**config.mk**
```make
export PLATFORM = ihp-sg13g2
export DESIGN_NAME = vga_timing_gen_flat
export DESIGN_NICKNAME = d
export VERILOG_FILES = /design/src/rtl/vga_pkg.sv /design/src/rtl/vga_timing_gen_if.sv /design/src/rtl/vga_delay_line.sv /design/src/rtl/vga_timing_gen.sv /design/src/flat_wrapper.sv
export SDC_FILE = /design/constraint.sdc
export NUM_CORES = 1
export LEC_CHECK = 0
export ABC_AREA = 1
export BUFFER_PORTS_ARGS = -buffer_cell sg13g2_buf_2
export CAP_MARGIN = 20
export CELL_PAD_IN_SITES_DETAIL_PLACEMENT = 1
export CELL_PAD_IN_SITES_GLOBAL_PLACEMENT = 1
export CORE_MARGIN = 20
export CORE_UTILIZATION = 30
export CTS_BUF_LIST = sg13g2_buf_4
export DETAILED_ROUTE_END_ITERATION = 8
export GPL_ROUTABILITY_DRIVEN = 0
export PLACE_DENSITY = 0.64
export SLEW_MARGIN = 20
export SYNTH_ARGS = -nofsm -noshare
export SYNTH_HDL_FRONTEND = slang
export SYNTH_SLANG_ARGS = --single-unit
export TNS_END_PERCENT = 1
```
**constraint.sdc**
```tcl
create_clock -name clk -period 1.5 [get_ports clk]
set_clock_uncertainty 0.1 [all_clocks]
set_input_delay 0.15 -clock clk [delete_from_list [all_inputs] [get_ports clk]]
set_output_delay 0.15 -clock clk [all_outputs]
set_load 0.02 [all_outputs]
```
**src/rtl/vga_pkg.sv**
```systemverilog
// Shared VGA definitions: 640x480@60 timing constants, coordinate type and the
// sync bundle carried through the alignment delay line.
package vga_pkg;

  localparam int HTOTAL = 800;
  localparam int VTOTAL = 525;

  localparam int H_RES = 640;
  localparam int H_FP  = 16;
  localparam int H_SW  = 96;
  localparam int H_BP  = 48;
  localparam int V_RES = 480;
  localparam int V_FP  = 10;
  localparam int V_SW  = 2;
  localparam int V_BP  = 33;

  typedef logic [9:0] coord_t;

  typedef struct packed {
    logic hs;
    logic vs;
    logic bl;
  } sync_t;

  // Idle level of the sync bundle: syncs inactive (high), video blanked.
  localparam sync_t SYNC_RST = '{hs: 1'b1, vs: 1'b1, bl: 1'b0};

endpackage

```
**src/rtl/vga_timing_gen_if.sv**
```systemverilog
// Raster/video signal bundle between the timing generator (master) and its
// consumers such as draw_board and the video DAC (slave).
interface vga_timing_gen_if;
  import vga_pkg::*;

  coord_t x;
  coord_t y;
  logic   active;
  logic   vga_clk;
  logic   hsync;
  logic   vsync;
  logic   blank_n;
  logic   sync_n;
  logic   line_start;
  logic   frame_start;

  modport master (
    output x, y, active, vga_clk, hsync, vsync, blank_n, sync_n,
    output line_start, frame_start
  );

  modport slave (
    input x, y, active, vga_clk, hsync, vsync, blank_n, sync_n,
    input line_start, frame_start
  );

endinterface

```
**src/rtl/vga_delay_line.sv**
```systemverilog
// DEPTH-stage shift register advanced on en, with async active-low reset of
// every stage to RST_VAL; DEPTH=0 is a straight wire.
module vga_delay_line #(
  parameter int               WIDTH   = 3,
  parameter int               DEPTH   = 2,
  parameter logic [WIDTH-1:0] RST_VAL = '0
) (
  input  logic             clk,
  input  logic             rst,
  input  logic             en,
  input  logic [WIDTH-1:0] d,
  output logic [WIDTH-1:0] q
);

  if (DEPTH == 0) begin : g_bypass
    logic unused_ok;
    assign unused_ok = &{1'b0, clk, rst, en};
    assign q = d;
  end else begin : g_shift
    logic [WIDTH-1:0] stage [DEPTH];

    always_ff @(posedge clk or negedge rst) begin
      if (!rst) begin
        for (int i = 0; i < DEPTH; i++) stage[i] <= RST_VAL;
      end else if (en) begin
        stage[0] <= d;
        for (int i = 1; i < DEPTH; i++) stage[i] <= stage[i-1];
      end
    end

    assign q = stage[DEPTH-1];
  end

endmodule

```
**src/rtl/vga_timing_gen.sv**
```systemverilog
// VGA raster timing: pixel-rate counters from a clk/2 enable, undelayed x/y/active
// and start pulses, and sync/blank delayed to match draw_board's RGB latency.
module vga_timing_gen
  import vga_pkg::*;
#(
  parameter int HRES       = H_RES,
  parameter int HFP        = H_FP,
  parameter int HSW        = H_SW,
  parameter int HBP        = H_BP,
  parameter int VRES       = V_RES,
  parameter int VFP        = V_FP,
  parameter int VSW        = V_SW,
  parameter int VBP        = V_BP,
  parameter int PIPE_DELAY = 2
) (
  input  logic              clk,
  input  logic              rst,
  vga_timing_gen_if.master  vga
);

  localparam int     HTOT   = HRES + HFP + HSW + HBP;
  localparam int     VTOT   = VRES + VFP + VSW + VBP;
  localparam coord_t H_LAST = coord_t'(HTOT - 1);
  localparam coord_t V_LAST = coord_t'(VTOT - 1);
  localparam coord_t H_VIS  = coord_t'(HRES);
  localparam coord_t V_VIS  = coord_t'(VRES);
  localparam coord_t HS_ON  = coord_t'(HRES + HFP);
  localparam coord_t HS_OFF = coord_t'(HRES + HFP + HSW);
  localparam coord_t VS_ON  = coord_t'(VRES + VFP);
  localparam coord_t VS_OFF = coord_t'(VRES + VFP + VSW);

  logic   pix_en;
  coord_t h_cnt, v_cnt;
  coord_t h_next, v_next;
  logic   h_wrap, v_wrap;
  logic   hs_raw, vs_raw, active;
  logic   hs_next, vs_next, active_next;
  logic   line_start, frame_start;
  sync_t  raw, dly;

  always_comb begin
    h_wrap      = (h_cnt == H_LAST);
    v_wrap      = (v_cnt == V_LAST);
    h_next      = h_wrap ? '0 : h_cnt + 10'd1;
    v_next      = v_cnt;
    if (h_wrap) v_next = v_wrap ? '0 : v_cnt + 10'd1;
    // Timing flags follow the counter values they will be registered with.
    hs_next     = !((h_next >= HS_ON) && (h_next < HS_OFF));
    vs_next     = !((v_next >= VS_ON) && (v_next < VS_OFF));
    active_next = (h_next < H_VIS) && (v_next < V_VIS);
  end

  always_ff @(posedge clk or negedge rst) begin
    if (!rst) begin
      pix_en      <= 1'b0;
      h_cnt       <= '0;
      v_cnt       <= '0;
      hs_raw      <= 1'b1;
      vs_raw      <= 1'b1;
      active      <= 1'b0;
      line_start  <= 1'b0;
      frame_start <= 1'b0;
    end else begin
      pix_en      <= ~pix_en;
      line_start  <= 1'b0;
      frame_start <= 1'b0;
      if (pix_en) begin
        h_cnt       <= h_next;
        v_cnt       <= v_next;
        hs_raw      <= hs_next;
        vs_raw      <= vs_next;
        active      <= active_next;
        line_start  <= h_wrap;
        frame_start <= h_wrap & v_wrap;
      end
    end
  end

  assign raw = '{hs: hs_raw, vs: vs_raw, bl: active};

  vga_delay_line #(
    .WIDTH   ($bits(sync_t)),
    .DEPTH   (PIPE_DELAY),
    .RST_VAL (SYNC_RST)
  ) u_delay (
    .clk (clk),
    .rst (rst),
    .en  (pix_en),
    .d   (raw),
    .q   (dly)
  );

  assign vga.x           = h_cnt;
  assign vga.y           = v_cnt;
  assign vga.active      = active;
  assign vga.vga_clk     = pix_en;
  assign vga.hsync       = dly.hs;
  assign vga.vsync       = dly.vs;
  assign vga.blank_n     = dly.bl;
  assign vga.sync_n      = 1'b0;
  assign vga.line_start  = line_start;
  assign vga.frame_start = frame_start;

endmodule

```
**src/flat_wrapper.sv**
```systemverilog
// flat-port wrapper written by rule: the top's interface ports become plain ports
module vga_timing_gen_flat import vga_pkg::*;
#(
  parameter int HRES       = H_RES,
  parameter int HFP        = H_FP,
  parameter int HSW        = H_SW,
  parameter int HBP        = H_BP,
  parameter int VRES       = V_RES,
  parameter int VFP        = V_FP,
  parameter int VSW        = V_SW,
  parameter int VBP        = V_BP,
  parameter int PIPE_DELAY = 2
)
  (clk, rst, vga_x, vga_y, vga_active, vga_vga_clk, vga_hsync, vga_vsync, vga_blank_n, vga_sync_n, vga_line_start, vga_frame_start);
  vga_timing_gen_if vga_i ();
  input  logic clk;
  input  logic rst;
  output wire logic [$bits(vga_i.x)-1:0] vga_x;
  output wire logic [$bits(vga_i.y)-1:0] vga_y;
  output wire logic [$bits(vga_i.active)-1:0] vga_active;
  output wire logic [$bits(vga_i.vga_clk)-1:0] vga_vga_clk;
  output wire logic [$bits(vga_i.hsync)-1:0] vga_hsync;
  output wire logic [$bits(vga_i.vsync)-1:0] vga_vsync;
  output wire logic [$bits(vga_i.blank_n)-1:0] vga_blank_n;
  output wire logic [$bits(vga_i.sync_n)-1:0] vga_sync_n;
  output wire logic [$bits(vga_i.line_start)-1:0] vga_line_start;
  output wire logic [$bits(vga_i.frame_start)-1:0] vga_frame_start;
  assign vga_x = vga_i.x;
  assign vga_y = vga_i.y;
  assign vga_active = vga_i.active;
  assign vga_vga_clk = vga_i.vga_clk;
  assign vga_hsync = vga_i.hsync;
  assign vga_vsync = vga_i.vsync;
  assign vga_blank_n = vga_i.blank_n;
  assign vga_sync_n = vga_i.sync_n;
  assign vga_line_start = vga_i.line_start;
  assign vga_frame_start = vga_i.frame_start;
  vga_timing_gen #(.HRES(HRES), .HFP(HFP), .HSW(HSW), .HBP(HBP), .VRES(VRES), .VFP(VFP), .VSW(VSW), .VBP(VBP), .PIPE_DELAY(PIPE_DELAY)) u_core (.clk(clk), .rst(rst), .vga(vga_i));
endmodule
```
### Word-level counts from Yosys, hierarchy flattened

Index checks and enable logic that the tools add are counted.

| storage, ports and cells | value |
|---|---|
| bits in registers | 32 |
| latch bits | 0 |
| word-level logic and storage cells | 32 |
| memories | 0 |
| memory bits (writable) | 0 |
| bits in read-only memories | 0 |

| cells by class | value |
|---|---|
| order comparisons | 6 |
| bitwise logic cells | 2 |
| add/subtract/negate cells | 2 |
| div/mod/pow operators | 0 |
| $mul | 0 |
| multiplexer cells | 5 |
| shift-type cells | 0 |
| reductions and logical operators | 5 |
| equal/unequal tests | 2 |

Operator list:

| cell | count |
|---|---|
| two-way mux 10 bit | 3 |
| adder 10 x 1 -> 10 bit (second input constant) | 2 |
| == test 10 bit (second input constant) | 2 |
| less-than comparator 10 bit (second input constant) | 2 |
| less-than comparator 10 x 9 -> 1 bit (second input constant) | 2 |
| greater-or-equal comparator 10 bit (second input constant) | 1 |
| greater-or-equal comparator 10 x 9 -> 1 bit (second input constant) | 1 |
| logical AND 1 bit | 3 |
| zero test 1 bit | 2 |
| two-way mux 1 bit | 2 |
| bitwise AND 1 bit | 1 |
| inverter 1 bit | 1 |

### Logic depth before layout (Yosys ltp)

Gate-level depths: netlist (run 1).

| logic depth | value |
|---|---|
| depth after elaboration | 6 |
| depth in mapped cells | 12 |
| mapped depth without buffers | 12 |

### By module

A second synthesis (run 1) with hierarchy kept.

| second synthesis, totals | value |
|---|---|
| cell total of the unflattened synthesis | 201 |
| area total of the unflattened synthesis | 3,064.5 sq um |

Modules (own cells, without submodules):

| module | area an instance (sq um) | times used | cells an instance |
|---|---|---|---|
| vga_timing_gen | 2,534.7 | 1 | 169 |
| vga_delay_line | 529.8 | 1 | 32 |

### Least setup slack after synthesis (run 1)

No wires, ideal clock.

| path | value |
|---|---|
| path type | register -> register |
| start | register u_core.h_cnt[0] (netlist: u_core.vga.x[0]) |
| end | register u_core.active (netlist: u_core.vga.active) |
| setup time | 0.117 ns |
| path slack | 0.074 ns |
| buffers on the path | 0 |
| arrival time | 1.208 ns |
| stages on the path, launching flop included | 12 |
| period minus slack after synthesis | 1.426 ns |
| cells stage by stage | dfrbpq_1 > nand2_2 > nor2_2 > nand2_2 > nor2_2 > nand4_1 > nor3_2 > xnor2_1 > nor2_1 > nor2b_2 > nand2_1 > nand2_1 |

| on the way | value |
|---|---|
| word-level cells in the longest chain between the ends | 4 |
| elaborated cells between the ends (all ways) | 7 |

Ends and longest elaborated chain:

| what | RTL line | source |
|---|---|---|
| from (decl) | vga_timing_gen.sv:33 | `coord_t h_cnt, v_cnt;` |
| from (signal assigned) | vga_timing_gen.sv:68 | `h_cnt <= h_next;` |
| adder 10 x 1 -> 10 bit / == test 10 bit (equally long branches) | vga_timing_gen.sv:44, vga_timing_gen.sv:42 |  |
| two-way mux 10 bit, on equally long branches | vga_timing_gen.sv:44, vga_timing_gen.sv:46 |  |
| less-than comparator 10 bit / less-than comparator 10 x 9 -> 1 bit (equally long branches) | vga_timing_gen.sv:50 | `active_next = (h_next < H_VIS) && (v_next < V_VIS);` |
| logical AND 1 bit (*) | vga_timing_gen.sv:50 |  |
| to (signal assigned) | vga_timing_gen.sv:72 | `active <= active_next;` |
| to (decl) | vga_timing_gen.sv:36 | `logic hs_raw, vs_raw, active;` |

Mark *: on every way between the ends. The rest lies on a longest branch, timed or not.
A chain may end at the register's enable or synchronous reset.

### Final worst setup path (run 1)

| path | value |
|---|---|
| start | register u_core.h_cnt[3] (netlist: u_core.vga.x[3]) |
| end | register u_core.active (netlist: u_core.vga.active) |

Same word-level chain as after synthesis.

==> results_dict.tcl, run 1 <==
set metrics [dict create \
    worstPathArrival_ns 1.48 \
    syn_nets 189 \
    area_delta_synth_final_pct 23.82 \
    cts.clk_slew.worst_paths_ns 0.04 \
    post_dp_cell_area_sq_um 3360 \
    grt_max_degree 9 \
    gr-total-overflow 0 \
    synth_top_area_cell "dfrbpq_1" \
    cp-start-kind "flip-flop" \
    worst_pin_slew_ns 0.2278 \
    yosys-top-cells-count "32 x dfrbpq_1, 27 x nand2_1, 23 x nor2_1" \
    synth_seq_cells 32 \
    drtAntennaViolNets 0 \
    pwr_density_cell_nw_per_um2 430.9 \
    antenna_found_initial 0 \
    hold_viol 0 \
    outcome "finished clean" \
    synth.avg_cell_area_sq_um 15.68 \
    max_cap_viol_count 0 \
    max_freq_ghz 0.6780 \
    clk_root_buffer_cell "buf_4" \
    synthMuxAreaShare 0.02475 \
    power.leakage_nw 344.0 \
    seq_area_frac_synth 0.5347 \
    fillCellCount 686 \
    ys.flop_type "dfrbpq_1" \
    drv_fanout 0 \
    track_usage 0.04537 \
    worstSetupEndpointType "flip-flop" \
    route.metal4.wl_microns 86 \
    cts_buffers 9 \
    fin_crit_ns 1.475 \
    die_y_microns 138.9 \
    dr.pass1.iters 4 \
    io_buffer_count 28 \
    synth_top_area_share 0.5347 \
    cts_tree "built" \
    synth.most_common_cell "dfrbpq_1" \
    ys_types 21 \
    initial_core_util 0.3153 \
    postLayoutCellArea_sq_um 3631 \
    synth.cell_area_sq_um 2932 \
    clockBufferDepth 2 \
    syn-instance-count 187 \
    synth_warnings 1 \
    maxSlewHeadroom 0.9091 \
    ys_top_cells_by_area "dfrbpq_1 53%, nand2_1 6.7%, nor2_1 5.7%" \
    n_tap_cell 0 \
    row_count 25 \
    drc_errors 0 \
    drt-total-wl_microns 6181 \
    fin_crit_sh 0.9833 \
    clock_latency_ns 0.22 \
    slew_viol_final 0 \
    metal3RoutedLength_microns 2831 \
    pin_count 30 \
    required_ns 1.51 \
    wl_per_cell_microns 23.86 \
    cts_sinks 32 \
    synthSimpleGateAreaFrac 0.2692 \
    synth_comb_area_leader "simple AND/OR/NAND/NOR gates" \
    cts_max_level 3 \
    synth_xor_area_frac 0.04950 \
    synth_compound_area_frac 0.07116 \
    hold_class "reg2reg" \
    rsz0062_at_grt "yes" \
    dp_hpwl_microns 4772 \
    crit_type "reg2reg" \
    wl_metal2_microns 3263 \
    critPathMaxFanout 3 \
    dieArea_sq_um 19280 \
    num_vias 1421 \
    setup_viol 0 \
    die_x_microns 138.9 \
    ir_worst_vdd_mv 5.225 \
    post-route-util 0.3904 \
    antenna_cells 0 \
    drt_iter0_drc 72 \
    placeableCoreArea_sq_um 9299 \
    finalNetCount 263 \
    grt_pass1_vias 1514 \
    grt_pass1_wl_microns 9619 \
    viasPerCell 5.486 \
    drive_gt1_frac 0.2278 \
]
==> final cells by class <==
cell class	count	area [sq um]	share of cell area
flip-flops and latches	32	1569	0.4323
multi-input cells	130	1252	0.3448
repair buffers	68	566.1	0.1559
clock buffers	9	130.6	0.03598
inverters	19	105.2	0.02899
tie cells	1	7.258	0.001999
==> kinds of logic (layout without fill, tap and decap cells) <==
kind of cell,count (synthesis),count (layout)
buffers and inverters,24,96
multiplexers,4,4
flip-flops,32,32
AND/OR/NAND/NOR,93,93
XOR/XNOR,10,10
other,1,1
AO/OA/AOI/OAI,23,23
==> through the flow <==
step / setup WS [ns] / hold slack (ns) / power, mW / std cells / TNS, ns
global route: -0.08317 / 0.2192 / 1.608 / 259 / -0.3280
global placement: -0.03007 / 0.1774 / 1.159 / 238 / -0.03007
CTS: 0.003280 / 0.004553 / 1.575 / 248 / 0
finish: 0.02510 / 0.1983 / 1.565 / 259 / 0
floorplan: 0.07447 / 0.1470 / 1.145 / 187 / 0
detailed placement: -0.02789 / 0.1868 / 1.159 / 238 / -0.02789
==> final timing paths <==
check	start	end	slack [ns]	cells past startpoint
setup reg to reg	u_core.vga.x[3]$_DFFE_PN0P_	u_core.vga.active$_DFFE_PN0P_	0.03	12
max in group asynchronous	rst	u_core.u_delay.q[0]$_DFFE_PN0P_	0.50	4
hold reg to reg	u_core.u_delay.g_shift.stage[5]$_DFFE_PN1P_	u_core.u_delay.q[2]$_DFFE_PN1P_	0.20	2
hold / removal	u_core.u_delay.g_shift.stage[5]$_DFFE_PN1P_	u_core.u_delay.q[2]$_DFFE_PN1P_	0.20	2
setup / recovery	u_core.vga.x[3]$_DFFE_PN0P_	u_core.vga.active$_DFFE_PN0P_	0.03	12
min in group asynchronous	rst	u_core.vga.x[2]$_DFFE_PN0P_	0.37	2
==> where the power goes <==
part           internal, mW  switching, mW
logic               0.00488         0.0130
registers              1.13              0
clock network         0.219          0.197
total                  1.35          0.210
==> cells in the final DEF (no fill, tap or decap) <==
cell type      Yosys  routed
buf_4              0      10
nand3_1           13      13
xnor2_1            8       8
nand2_1           27      26
tielo              1       1
a21oi_1           14      14
and2_1             2       2
dfrbpq_2           0       1
nor2_2             2       6
inv_1             18      18
nor2b_2            1       2
inv_2              1       1
nand4_1            5       5
nor3_2             2       4
nor3_1             6       4
o21ai_1            9       9
mux2_1             4       4
buf_2              0      31
dlygate4sd3_1      0       1
nor2_1            23      19
buf_1              5      35
xor2_1             2       2
dfrbpq_1          32      31
nor2b_1            9       8
nand2_2            3       4
==> flip-flops by register name, summed over array words and instances (netlist names) <==
signal                        flops
u_core.u_delay.g_shift.stage      3
u_core.vga.vga_clk                1
u_core.vga.frame_start            1
u_core.vs_raw                     1
u_core.vga.y                     10
u_core.vga.active                 1
u_core.hs_raw                     1
u_core.vga.line_start             1
u_core.u_delay.q                  3
u_core.vga.x                     10
==> metal layers <==
| layer | track usage | part of all wire | vias to the layer above |
|---|---|---|---|
| Metal5 | 0 | 0 | - |
| Metal4 | 0 | 0.014 | 0 |
| Metal3 | 0.07543 | 0.46 | 16 |
| Metal2 | 0.1101 | 0.53 | 626 |
| Metal1 | - | - | 779 |
==> worst max-delay path: stages (launching register included) <==
cell and delay [ns]:
dfrbpq_1 0.19, nand2_2 0.08, nor2_2 0.10, nand2_2 0.08
nor2_2 0.07, nand4_1 0.09, buf_2 0.11, nor3_2 0.13
xnor2_1 0.21, nor2_2 0.07, nor2b_2 0.05, nand2_1 0.05
nand2_1 0.03
==> what timing repair did <==
action                                  CTS  global route
endpoints found under the setup margin    1             4
hold endpoints to repair                  0             2
pin swaps                                 1             9
setup buffers                             1            10
hold buffers                              0             1
resized for setup                         0            12
(Power assumes the default switching activity.)
==> inputs of run 2 (changes only) <==
- ABC_AREA: 1 -> default
- PLACE_DENSITY: 0.64 -> 0.63
- SLEW_MARGIN: 20 -> 10
==> results_dict.tcl, run 2 <==
set metrics [dict create \
    outcome "finished clean" \
    fin_crit_sh 0.9397 \
    ys.flop_type "dfrbpq_1" \
    ys_types 31 \
    placeableCoreArea_sq_um 9208 \
    final_common_cell "buf_2" \
    r2r_start "u_core.vga.x[0]$_DFFE_PN0P_" \
    dieArea_sq_um 18930 \
    power.leakage_nw 354.6 \
    ys_top_cells_by_area "dfrbpq_1 55%, xnor2_1 5.6%, o21ai_1 4.8%" \
    initial_core_util 0.3103 \
    yosys-top-cells-count "32 x dfrbpq_1, 16 x nand2_1, 15 x o21ai_1" \
    cp_num_buf_inv 2 \
    r2r_slack_ns 0.09 \
    total_power_mw 1.600 \
    dr.pass1.iters 4 \
    clock_latency_ns 0.23 \
    clockBufferDepth 2 \
    rr_endpoint "u_core.vs_raw$_DFFE_PN1P_" \
    crit_type "reg2reg" \
    grt_pass1_vias 1381 \
    rsz0062_at_grt "yes" \
    pwr_density_cell_nw_per_um2 460.8 \
    synth_warnings 1 \
    drt-total-wl_microns 6006 \
    cts_buffers 9 \
    synth.avg_cell_area_sq_um 18.44 \
    pin_count 30 \
    slowest_stage "dfrbpq_2" \
    cp_cell_sequence "nand4_1 -> buf_2 -> nor4_2 -> buf_1 -> nand2_1 -> xnor2_1 -> nand3_1 -> o21ai_1" \
    cp-start-kind "flip-flop" \
    hold_viol 0 \
    drive_gt1_frac 0.2212 \
    hold_slack_ns 0.06607 \
    critPathMaxFanout 7 \
    fillCellCount 660 \
    dp_hpwl_microns 4504 \
    antenna_cells 0 \
    cts_max_level 3 \
    grt_max_degree 9 \
    drc_errors 0 \
    synth_seq_cells 32 \
    worstPathArrival_ns 1.41 \
    drv_fanout 0 \
    setup_tns_ns 0 \
    cts_sinks 32 \
    critPathLaunch "u_core.vga.x[0]$_DFFE_PN0P_" \
    post-route-util 0.3771 \
    track_usage 0.04453 \
    synth.cell_area_sq_um 2858 \
    max_freq_ghz 0.7094 \
    worst_pin_slew_ns 0.2938 \
    area_delta_synth_final_pct 21.52 \
    pre_cts_slack_ns 0.002808 \
    wl_per_cell_microns 26.58 \
    synth_top_area_share 0.5486 \
    cp_top_family "simple AND/OR/NAND/NOR gates" \
    synth_top_area_cell "dfrbpq_1" \
    cts_hold_buf 0 \
    p_clk_frac 0.284 \
    fin_crit_ns 1.410 \
    power.internal_mw 1.367 \
    synth.most_common_cell "dfrbpq_1" \
    finalWorstSetupSlack_ns 0.09044 \
    drt_iter0_drc 76 \
    finalNetCount 223 \
    crit_cells 8 \
    max_cap_viol_count 0 \
    maxSlewHeadroom 0.8828 \
    ir_worst_vdd_mv 5.109 \
    hold_class "in2async" \
    viasPerCell 5.991 \
    drtAntennaViolNets 0 \
    die_y_microns 137.6 \
    grt_pass1_wl_microns 9252 \
    num_vias 1354 \
    row_count 25 \
    clk_root_buffer_cell "buf_4" \
    gr-total-overflow 0 \
    cp-endpoint "u_core.vs_raw$_DFFE_PN1P_" \
    reg2regPathDepth 8 \
    p_seq_frac 0.706 \
    n_tap_cell 0 \
    setup_viol 0 \
    p_switching_mw 0.2332 \
    antenna_found_initial 0 \
    slew_viol_final 0 \
    syn-instance-count 155 \
    worstSetupEndpointType "flip-flop" \
    cts.clk_slew.worst_paths_ns 0.04 \
    io_buffer_count 28 \
    p_sw_frac 0.1458 \
    slowest_delay_ns 0.23 \
    mostFrequentLayoutCells "31 x buf_2, 29 x buf_1, 29 x dfrbpq_1" \
    syn_nets 157 \
    die_x_microns 137.6 \
    required_ns 1.50 \
    cts_tree "built" \
    combPwrFrac 0.010 \
    seq_area_frac_synth 0.5486 \
]
==> run 2: logic make-up after synthesis <==
| logic type | Yosys count | share of synthesized area |
|---|---|---|
| xor+xnor | 16 | 0.08127 |
| simple gates | 62 | 0.2114 |
| buf+inv | 15 | 0.04444 |
| mux | 4 | 0.02540 |
| flops | 32 | 0.5486 |
| other cells | 1 | 0.002540 |
| compound gates | 25 | 0.08635 |
==> run 2: how the worst min path moves through the flow <==
| stage | from | to | slack [ns] | depth (start not counted) |
|---|---|---|---|---|
| after global routing | rst | u_core.vga.y[1]$_DFFE_PN0P_ | 0.05 | 1 |
| final | rst | u_core.vga.y[1]$_DFFE_PN0P_ | 0.07 | 1 |
| after CTS | rst | u_core.vga.y[1]$_DFFE_PN0P_ | 0.07 | 1 |
| after detailed placement | u_core.u_delay.g_shift.stage[5]$_DFFE_PN1P_ | u_core.u_delay.q[2]$_DFFE_PN1P_ | 0.19 | 2 |
| after floorplan | rst | u_core.hs_raw$_DFFE_PN1P_ | 0.15 | 0 |
| after global placement | u_core.u_delay.g_shift.stage[4]$_DFFE_PN1P_ | u_core.u_delay.q[1]$_DFFE_PN1P_ | 0.18 | 2 |
==> run 2: final cells by class <==
class                      count  area [sq um]  area share
multi-input combinational    107          1165      0.3354
clock buffer                   9         130.6     0.03762
inverter                      10         67.13     0.01933
tie                            1         7.258    0.002090
sequential                    32          1573      0.4530
timing repair buffer          60         491.7      0.1416
clock inverter                 7         38.10     0.01097
==> run 2: power by group through the flow <==
stage | Clock [mW] | Combinational (mW) | Sequential [mW]
2_1_floorplan | 0 | 0.00149 | 1.14
3_3_place_gp | 0 | 0.0161 | 1.14
3_5_place_dp | 0 | 0.0168 | 1.14
4_1_cts | 0.468 | 0.0172 | 1.13
5_1_grt | 0.505 | 0.0184 | 1.13
6_report | 0.454 | 0.0165 | 1.13
==> run 2: routing by layer <==
| layer | track usage | vias up | routed length [microns] |
|---|---|---|---|
| Metal5 | 0 | - | 0 |
| Metal3 | 0.06987 | 26 | 2609 |
| Metal4 | 0 | 0 | 151 |
| Metal2 | 0.1135 | 629 | 3245 |
| Metal1 | - | 699 | - |
==> run 2: per-stage QoR <==
step           instance area, sq um  instances
6_report                       3473        226
5_1_grt                        3473        226
4_1_cts                        3393        217
3_5_place_dp                   3222        201
3_3_place_gp                   3222        201
2_1_floorplan                  2859        155
==> run 2: timing repair <==
item	in CTS	in global routing
pin swaps	0	4
endpoints found under the setup margin	1	5
gates resized for setup	1	4
endpoints found under the hold margin	0	0
setup buffers	0	9
==> inputs of run 3 (changes only) <==
- CORE_MARGIN: 20 -> 17
- clock period: 1.5 -> 1.37 ns (I/O delays scaled with it)
==> results_dict.tcl, run 3 (synthesized netlist as in run 2, its figures left out) <==
set metrics [dict create \
    outcome "finished clean" \
    die_y_microns 131.6 \
    power.internal_mw 1.496 \
    num_vias 1325 \
    maxSlewHeadroom 0.9098 \
    n_tap_cell 0 \
    p_seq_frac 0.710 \
    worstPathArrival_ns 1.36 \
    gr-total-overflow 0 \
    max_freq_ghz 0.7369 \
    p_clk_frac 0.280 \
    die_x_microns 131.6 \
    row_count 25 \
    reg2regPathDepth 9 \
    layoutNonFillerInstCount 235 \
    grt_pass1_wl_microns 9460 \
    cts_buffers 9 \
    dp_hpwl_microns 4700 \
    area_delta_synth_final_pct 24.13 \
    wl_per_cell_microns 25.18 \
    cp-start-kind "flip-flop" \
    ir_worst_vdd_mv 2.796 \
    dp.cells 212 \
    dr.pass1.iters 4 \
    drtAntennaViolNets 0 \
    drc_errors 0 \
    cts_sinks 32 \
    final_common_cell "buf_1" \
    clk_root_buffer_cell "buf_4" \
    cts_tree "built" \
    p_switching_mw 0.2476 \
    setup_viol 0 \
    worst_pin_slew_ns 0.2260 \
    hold_class "in2async" \
    fillCellCount 658 \
    hold_viol 0 \
    placeableCoreArea_sq_um 9163 \
    max_cap_viol_count 0 \
    drt_iter0_drc 67 \
    rsz0062_at_grt "yes" \
    initial_core_util 0.3119 \
    antenna_found_initial 0 \
    pre_cts_slack_ns -0.04532 \
    clock_latency_ns 0.22 \
    viasPerCell 5.638 \
    dieArea_sq_um 17320 \
    total_power_mw 1.744 \
    cts.clk_slew.worst_paths_ns 0.04 \
    fin_crit_sh 0.9906 \
    antenna_cells 0 \
    critPathMaxFanout 3 \
    drv_fanout 0 \
    track_usage 0.05023 \
    drt-total-wl_microns 5917 \
    worstSetupEndpointType "flip-flop" \
    slew_viol_final 0 \
    io_buffer_count 28 \
    cts_max_level 3 \
    crit_type "reg2reg" \
    grt_pass1_vias 1425 \
    finalWorstSetupSlack_ns 0.01290 \
    combPwrFrac 0.010 \
    drive_gt1_frac 0.2340 \
    power.leakage_nw 344.6 \
    p_sw_frac 0.1420 \
    pwr_density_cell_nw_per_um2 491.7 \
    fin_crit_ns 1.357 \
    clockBufferDepth 2 \
    grt_max_degree 9 \
    required_ns 1.38 \
    pin_count 30 \
    mostFrequentLayoutCells "36 x buf_1, 33 x buf_2, 26 x dfrbpq_1" \
    finalNetCount 232 \
    cts_hold_buf 0 \
]
## run 3: cell types whose count changed in the layout (fill, tap and decap cells not counted), sizes merged
cell / previous run / this run
buf: 69 / 78
## run 3: metal layers
| layer | wire length, microns | vias to the layer above | track usage |
|---|---|---|---|
| Metal5 | 0 | - | 0 |
| Metal4 | 111 | 0 | 0 |
| Metal3 | 2508 | 18 | 0.07276 |
| Metal2 | 3296 | 584 | 0.1364 |
| Metal1 | - | 723 | - |
## run 3: area by class of cell
| class | instances | area [sq um] | share of cell area |
|---|---|---|---|
| timing repair buffer | 69 | 560.7 | 0.1581 |
| clock inverter | 7 | 38.10 | 0.01074 |
| inverter | 10 | 67.13 | 0.01893 |
| multi-input combinational | 107 | 1165 | 0.3284 |
| sequential | 32 | 1579 | 0.4450 |
| tie | 1 | 7.258 | 0.002046 |
| clock buffer | 9 | 130.6 | 0.03683 |
## run 3: stage by stage
stage	setup TNS, ns	area (sq um)	hold slack, ns	util
after floorplan	-0.2500	2859	0.1340	-
after global placement	0	3304	0.1800	0.3606
after detailed placement	-0.07190	3304	0.1851	0.3606
after CTS	-0.02163	3513	0.06920	0.3834
after global routing	-0.4099	3547	0.06280	0.3871
final	0	3547	0.06977	0.3871
## run 3: path summary, 6_finish.rpt
check,endpoint,from,slack [ns]
worst max-delay path,u_core.vga.y[8]$_DFFE_PN0P_,u_core.vga.x[7]$_DFFE_PN0P_,0.01
min in group clk,u_core.vga.x[0]$_DFFE_PN0P_,u_core.vga.x[0]$_DFFE_PN0P_,0.19
worst min-delay path,u_core.u_delay.g_shift.stage[3]$_DFFE_PN0P_,rst,0.07
max in group asynchronous,u_core.vga.y[2]$_DFFE_PN0P_,rst,0.80
worst max register to register,u_core.vga.y[8]$_DFFE_PN0P_,u_core.vga.x[7]$_DFFE_PN0P_,0.01
worst min register to register,u_core.vga.x[0]$_DFFE_PN0P_,u_core.vga.x[0]$_DFFE_PN0P_,0.19
## run 3: power by group through the flow
stage                     clock network (mW)  registers, mW  logic [mW]
final                                  0.489           1.24      0.0170
after floorplan                            0           1.25     0.00163
after CTS                              0.505           1.24      0.0177
after detailed placement                   0           1.25      0.0178
after global placement                     0           1.25      0.0168
after global routing                   0.546           1.24      0.0192
## run 3: worst max-delay path, cell delays in order (launching register included)
cell      delay (ns)
dfrbpq_2        0.18
nand3b_1        0.14
nor2_2          0.09
nand4_1         0.12
buf_2           0.13
inv_8           0.03
and3_1          0.12
and2_2          0.12
nand3_1         0.10
xnor2_1         0.10
## run 3: what timing repair did
item,CTS,global route
endpoints found under the setup margin,3,9
setup buffers,4,3
pin swaps,3,3
hold endpoints to repair,0,0
gates resized for setup,5,4
